## src/rtl/my_full_adder_if.sv

```systemverilog
// Bundles the full-adder data inputs, controls and results so that the
// driver and the adder see one named set of signals.
interface my_full_adder_if #(
    parameter int CNT_W = 8
);
    logic             X;
    logic             Y;
    logic             cin;
    logic             serial_en;
    logic             in_valid;
    logic             clear;
    logic             sum;
    logic             cout;
    logic             sum_q;
    logic             cout_q;
    logic             out_valid;
    logic             carry_q;
    logic [CNT_W-1:0] bit_cnt;

    // Driver side: supplies operands and controls, observes results.
    modport master (
        output X, Y, cin, serial_en, in_valid, clear,
        input  sum, cout, sum_q, cout_q, out_valid, carry_q, bit_cnt
    );

    // Adder side.
    modport slave (
        input  X, Y, cin, serial_en, in_valid, clear,
        output sum, cout, sum_q, cout_q, out_valid, carry_q, bit_cnt
    );
endinterface

```

## src/rtl/my_full_adder.sv

```systemverilog
// Single-bit full adder with a combinational result, a registered copy of
// it, and an optional bit-serial mode in which the carry is kept in a
// register between beats and the processed bits are counted.
module my_full_adder #(
    parameter int CNT_W = 8
) (
    input logic           clk,
    input logic           rst,
    my_full_adder_if.slave bus
);

    logic             c_eff;
    logic             sum;
    logic             cout;
    logic             sum_q;
    logic             cout_q;
    logic             vld_q;
    logic             carry_q;
    logic [CNT_W-1:0] bit_cnt;

    // Carry source: stored serial carry or the external carry-in.
    always_comb begin
        c_eff = bus.serial_en ? carry_q : bus.cin;
        sum   = bus.X ^ bus.Y ^ c_eff;
        cout  = (bus.X & bus.Y) | (bus.X & c_eff) | (bus.Y & c_eff);
    end

    // Registered result; loads on valid beats, holds otherwise. The valid
    // flag only marks the cycle right after a load.
    always_ff @(posedge clk or posedge rst) begin
        if (rst) begin
            sum_q  <= 1'b0;
            cout_q <= 1'b0;
            vld_q  <= 1'b0;
        end else begin
            vld_q <= bus.in_valid;
            if (bus.in_valid) begin
                sum_q  <= sum;
                cout_q <= cout;
            end
        end
    end

    // Serial state. Clear wins over a serial beat; the result register above
    // still captures that beat using the carry from before the clear.
    always_ff @(posedge clk or posedge rst) begin
        if (rst) begin
            carry_q <= 1'b0;
            bit_cnt <= '0;
        end else if (bus.clear) begin
            carry_q <= 1'b0;
            bit_cnt <= '0;
        end else if (bus.in_valid && bus.serial_en) begin
            carry_q <= cout;
            bit_cnt <= bit_cnt + 1'b1;  // wraps silently
        end
    end

    assign bus.sum       = sum;
    assign bus.cout      = cout;
    assign bus.sum_q     = sum_q;
    assign bus.cout_q    = cout_q;
    assign bus.out_valid = vld_q;
    assign bus.carry_q   = carry_q;
    assign bus.bit_cnt   = bit_cnt;

endmodule

```

## src/flat_wrapper.sv

```systemverilog
// flat-port wrapper written by rule: the top's interface ports become plain ports
module my_full_adder_flat 
#(
    parameter int CNT_W = 8
)
  (clk, rst, bus_X, bus_Y, bus_cin, bus_serial_en, bus_in_valid, bus_clear, bus_sum, bus_cout, bus_sum_q, bus_cout_q, bus_out_valid, bus_carry_q, bus_bit_cnt);
  my_full_adder_if #(.CNT_W(CNT_W)) bus_i ();
  input logic clk;
  input logic rst;
  input wire logic [$bits(bus_i.X)-1:0] bus_X;
  input wire logic [$bits(bus_i.Y)-1:0] bus_Y;
  input wire logic [$bits(bus_i.cin)-1:0] bus_cin;
  input wire logic [$bits(bus_i.serial_en)-1:0] bus_serial_en;
  input wire logic [$bits(bus_i.in_valid)-1:0] bus_in_valid;
  input wire logic [$bits(bus_i.clear)-1:0] bus_clear;
  output wire logic [$bits(bus_i.sum)-1:0] bus_sum;
  output wire logic [$bits(bus_i.cout)-1:0] bus_cout;
  output wire logic [$bits(bus_i.sum_q)-1:0] bus_sum_q;
  output wire logic [$bits(bus_i.cout_q)-1:0] bus_cout_q;
  output wire logic [$bits(bus_i.out_valid)-1:0] bus_out_valid;
  output wire logic [$bits(bus_i.carry_q)-1:0] bus_carry_q;
  output wire logic [$bits(bus_i.bit_cnt)-1:0] bus_bit_cnt;
  assign bus_i.X = bus_X;
  assign bus_i.Y = bus_Y;
  assign bus_i.cin = bus_cin;
  assign bus_i.serial_en = bus_serial_en;
  assign bus_i.in_valid = bus_in_valid;
  assign bus_i.clear = bus_clear;
  assign bus_sum = bus_i.sum;
  assign bus_cout = bus_i.cout;
  assign bus_sum_q = bus_i.sum_q;
  assign bus_cout_q = bus_i.cout_q;
  assign bus_out_valid = bus_i.out_valid;
  assign bus_carry_q = bus_i.carry_q;
  assign bus_bit_cnt = bus_i.bit_cnt;
  my_full_adder #(.CNT_W(CNT_W)) u_core (.clk(clk), .rst(rst), .bus(bus_i));
endmodule
```

## config.mk

```make
export PLATFORM = ihp-sg13g2
export DESIGN_NAME = my_full_adder_flat
export DESIGN_NICKNAME = d
export VERILOG_FILES = /design/src/rtl/my_full_adder_if.sv /design/src/rtl/my_full_adder.sv /design/src/flat_wrapper.sv
export SDC_FILE = /design/constraint.sdc
export NUM_CORES = 1
export LEC_CHECK = 0
export BUFFER_PORTS_ARGS = -buffer_cell sg13g2_buf_2
export CAP_MARGIN = 0
export CORE_AREA = 18 18 81 84
export DETAILED_ROUTE_END_ITERATION = 10
export DIE_AREA = 0 0 99 102
export GPL_ROUTABILITY_DRIVEN = 1
export PLACE_DENSITY_LB_ADDON = 0.1
export SLEW_MARGIN = 5
export SYNTH_ARGS = -nofsm -noshare
export SYNTH_HDL_FRONTEND = slang
export SYNTH_SLANG_ARGS = --single-unit
export TNS_END_PERCENT = 20
```

## constraint.sdc

```tcl
create_clock -name clk -period 1 [get_ports clk]
set_input_delay 0.1 -clock clk [delete_from_list [all_inputs] [get_ports clk]]
set_output_delay 0.1 -clock clk [all_outputs]
set_load 0.05 [all_outputs]
```

Word level (Yosys, flattened, before mapping) --
Index checks and enable logic that the tools add are counted.
Storage, ports and cells: bits in registers 12, bits in latches 0, RAM bits 0, bits in read-only memories 0, input port bits 8, output and inout bits 14, logic and storage cells 20, memories kept 0
Cells by class: $add $sub $neg 1, multipliers 0, div/mod/pow operators 0, $lt $le $gt $ge 0, equality and inequality tests 0, shifts and indexed selects 0, multiplexer cells 5, bitwise gates (word level) 7, reduce and logical (&&, ||, !) cells 2
Operator list (count):
- 8-bit two-way mux | 2
- 8-bit by 1-bit adder with 8-bit output (second input constant) | 1
- 1-bit bitwise AND | 3
- 1-bit two-way mux | 3
- 1-bit OR | 2
- 2-bit nonzero test | 1
- 1-bit bitwise XOR | 2
- 1-bit logical AND | 1

Longest topological paths before layout --
depth after elaboration 6, depth in mapped cells 3, depth with buffers taken out 3

Worst setup path after synthesis --
OpenSTA, ideal clock, no wires.
kind register to register, start reg u_core.carry_q, in the netlist u_core.bus.carry_q, end reg u_core.sum_q, in the netlist u_core.bus.sum_q, setup time 0.124 ns, arrival 1.060 ns, data required time 0.876 ns, path slack -0.184 ns, cell stages (with the launch flop) 4, path buffers 0, clock period less this slack 1.184 ns, path through dfrbpq_1 -> mux2_2 -> xnor2_1 -> mux2_1
On the way: longest elaborated chain between the ends 2
Ends and longest elaborated chain:
- from (decl) | RTL line my_full_adder.sv:18 | logic carry_q;
- from (signal assigned) | RTL line my_full_adder.sv:54 | carry_q <= cout;
- 1-bit two-way mux | RTL line my_full_adder.sv:23 | c_eff = bus.serial_en ? carry_q : bus.cin;
- 1-bit bitwise XOR | RTL line my_full_adder.sv:24 | sum = bus.X ^ bus.Y ^ c_eff;
- net bus_sum | RTL line flat_wrapper.sv:16 | output wire logic [$bits(bus_i.sum)-1:0] bus_sum;
- to (signal assigned) | RTL line my_full_adder.sv:38 | sum_q <= sum;
- to (decl) | RTL line my_full_adder.sv:15 | logic sum_q;
The timed path passes the listed nets, and every way through them passes these cells. A chain may end at the register's enable or synchronous reset.

Worst setup path in the final report --
start reg u_core.carry_q, in the netlist u_core.bus.carry_q, end out bus_cout
On the way: longest elaborated chain between the ends 4, elaborated cells between the ends (all ways) 5, those cells by class 1 x mux; 4 x bitwise
Ends and longest elaborated chain:
- 1-bit two-way mux * | RTL line my_full_adder.sv:23
- 1-bit bitwise AND | RTL line my_full_adder.sv:25 | cout = (bus.X & bus.Y) | (bus.X & c_eff) | (bus.Y & c_eff);
- 1-bit OR | RTL line my_full_adder.sv:25
- 1-bit OR * | RTL line my_full_adder.sv:25
- to (decl) | RTL line flat_wrapper.sv:17 | output wire logic [$bits(bus_i.cout)-1:0] bus_cout;
Mark *: on every way between the ends. The rest lies on a longest branch, timed or not.

==> results.cfg <==
[run_status]
status = completed

[sta]
rsz0062_at_grt = yes
report.final.slew_viol_count = 0
drv_fanout = 0
finalCritPeriodShare_pct = 91.2
setup_viol = 0
tightest_slew_ns = 0.165
finalClockSkew_ns = 0.00493
setup_tns_ns = 0
hold_violations = 0
holdWs_ns = 0.0856
fin_crit_ns = 0.912
relSlewSlack_pct = 93.4
max_clock_freq_mhz = 1100

[clock_tree]
cts.path.max_buffers = 2
cts_tree = done
ctsHtreeMaxLevel = 1
insertion_delay_ns = 0.17
path_clk_slew_ns = 0.07
cts_buffers = 3
ctsHoldBuffers = 0
cts_sinks = 12
root_buffer = buf_2

[logic_synthesis]
ys_types = 19
avgSynthCellArea_um2 = 18.2
syn_nets = 68
netlist_area_mm2 = 0.00109
synth-seq-cells = 12
ys.warnings.count = 1
synth-seq-area-share_pct = 53.9
syn_inst = 60

[cells_and_area]
antenna_cells = 0
layout_common_cells = buf_2 (24), dfrbpq_1 (11), nor2_1 (7), o21ai_1 (7), buf_1 (6)
n_fill_cell = 269
area_growth_pct = 26.0
layout-drive-gt1-share_pct = 31.9
final_common_cell = buf_2
nNetsFinal = 100
final_util_pct = 34.3
stdcell_count = 91

[route]
drt-initial-drc-count = 53
drc = 0
viasPerCell = 5.59
via_count = 509
drt.antenna.violating_nets = 0
drt-total-wl_mm = 2.23
drtPass1Iterations = 4
wl_per_cell_um = 24.5

[die]
core_area_mm2 = 0.00401
dieArea_mm2 = 0.0101
start_util_pct = 27.2
num_rows = 17
ios = 22
die-width_um = 99
die-height_um = 102
taps = 0

[worst_setup_path]
endpoint_kind = output pin
reg2regPathDepth = 3
required_ns = 0.90
reg2reg_slack_ns = 0.10
critPathKind = reg -> out
r2r-start = u_core.bus.bit_cnt[0]
cp_max_fo = 4
cp.arrival_ns = 0.81
r2r_end = u_core.bus.bit_cnt[7]
critPathLaunchType = flip-flop

[flow_run]
max_cap_violations = 0

[placement]
portBuffers = 21
place_congestion = 0.490
hpwl_mm = 1.73
placed_cells = 86

[pwr]
pwr_density_cell_mw_per_mm2 = 724
power_leakage_uw = 0.169
peakVddDrop_mv = 2.43

[global_route]
antenna_found_initial = 0
grt_usage_pct = 3.30
grt_pass1_wl_mm = 3.46
grt_pass1_vias = 531
grt.overflow.total = 0
grt_start_max_net_pins = 9

[hold_path]
holdPathEnd = u_core.bus.bit_cnt[5]
worstHoldPathCells = 2
hp-class = in -> reg
hp-start = bus_clear
layout make-up:
cell class | count | area [um^2] | area share (%)
Multi-Input combinational cell | 44 | 477 | 34.7
Clock buffer | 4 | 34.5 | 2.51
Sequential cell | 12 | 590 | 42.9
Timing Repair Buffer | 28 | 256 | 18.6
Inverter | 3 | 16.3 | 1.19
worst max-delay path: stages (launching register included):
cell and delay, ns:
dfrbpq_2 0.22, mux2_2 0.13, a21oi_1 0.09, nor2_1 0.08, buf_4 0.14
cell families after synthesis:
kind of cell / synth area share (%)
xor gates and xnor gates: 6.66
and+or+nand+nor: 20.3
buffers and inverters: 2.33
AOI/OAI and AO/OA: 9.98
muxes: 6.82
DFF: 53.9
sequential cells by signal, summed over array words and instances (netlist names):
register / flops
u_core.bus.carry_q: 1
u_core.bus.cout_q: 1
u_core.bus.sum_q: 1
u_core.bus.bit_cnt: 8
u_core.bus.out_valid: 1
power breakdown:
group	switching (uW)	total [uW]	internal (uW)
sequential	8.96	677	668
combinational	95.5	144	48.6
clock	103	174	71.3
repair_timing:
action / 4_1_cts / 5_1_grt
setup buffers: 0 / 1
setup endpoints to repair: 0 / 4
gates resized for setup: 0 / 1
hold endpoints to repair: 0 / 0
per-layer routing:
layer / up-vias / routed length (um) / track usage, %
Metal5: - / 0 / 0
Metal2: 221 / 1270 / 8.51
Metal1: 282 / - / -
Metal4: 0 / 20 / 0
Metal3: 6 / 944 / 5.02
worst max-delay path by stage:
| stage | start | depth (start not counted) | to |
|---|---|---|---|
| 2_1_floorplan | u_core.bus.carry_q | 3 | u_core.bus.sum_q |
| 3_3_place_gp | u_core.bus.bit_cnt[0] | 3 | u_core.bus.bit_cnt[4] |
| 3_5_place_dp | u_core.bus.bit_cnt[0] | 3 | u_core.bus.bit_cnt[4] |
| 4_1_cts | u_core.bus.carry_q | 4 | bus_cout |
| 5_1_grt | u_core.bus.carry_q | 4 | bus_cout |
| 6_report | u_core.bus.carry_q | 4 | bus_cout |
cell usage after synthesis, drive strengths merged:
cell type	n	share of area, %
nand2b	1	0.83
a21oi	5	4.2
o21ai	7	5.8
and3	1	1.2
mux2	4	6.8
xor2	3	4.0
nand4	4	4.0
nor2	7	4.7
nor3	2	2.3
buf	1	0.83
or3	3	3.5
xnor2	2	2.7
nand2	2	1.3
dfrbpq	12	54
nor2b	2	1.7
nand3	1	0.83
inv	3	1.5
per-stage QoR:
stage | area (um^2) | total power, uW | worst slack [ns]
4_1_cts | 1350 | 1000 | 0.0512
6_report | 1370 | 995 | 0.0877
5_1_grt | 1370 | 1030 | -0.000492
3_3_place_gp | 1320 | 834 | 0.0919
2_1_floorplan | 1090 | 781 | -0.0822
3_5_place_dp | 1320 | 834 | 0.0779
Power figures use the tool's default switching activity.
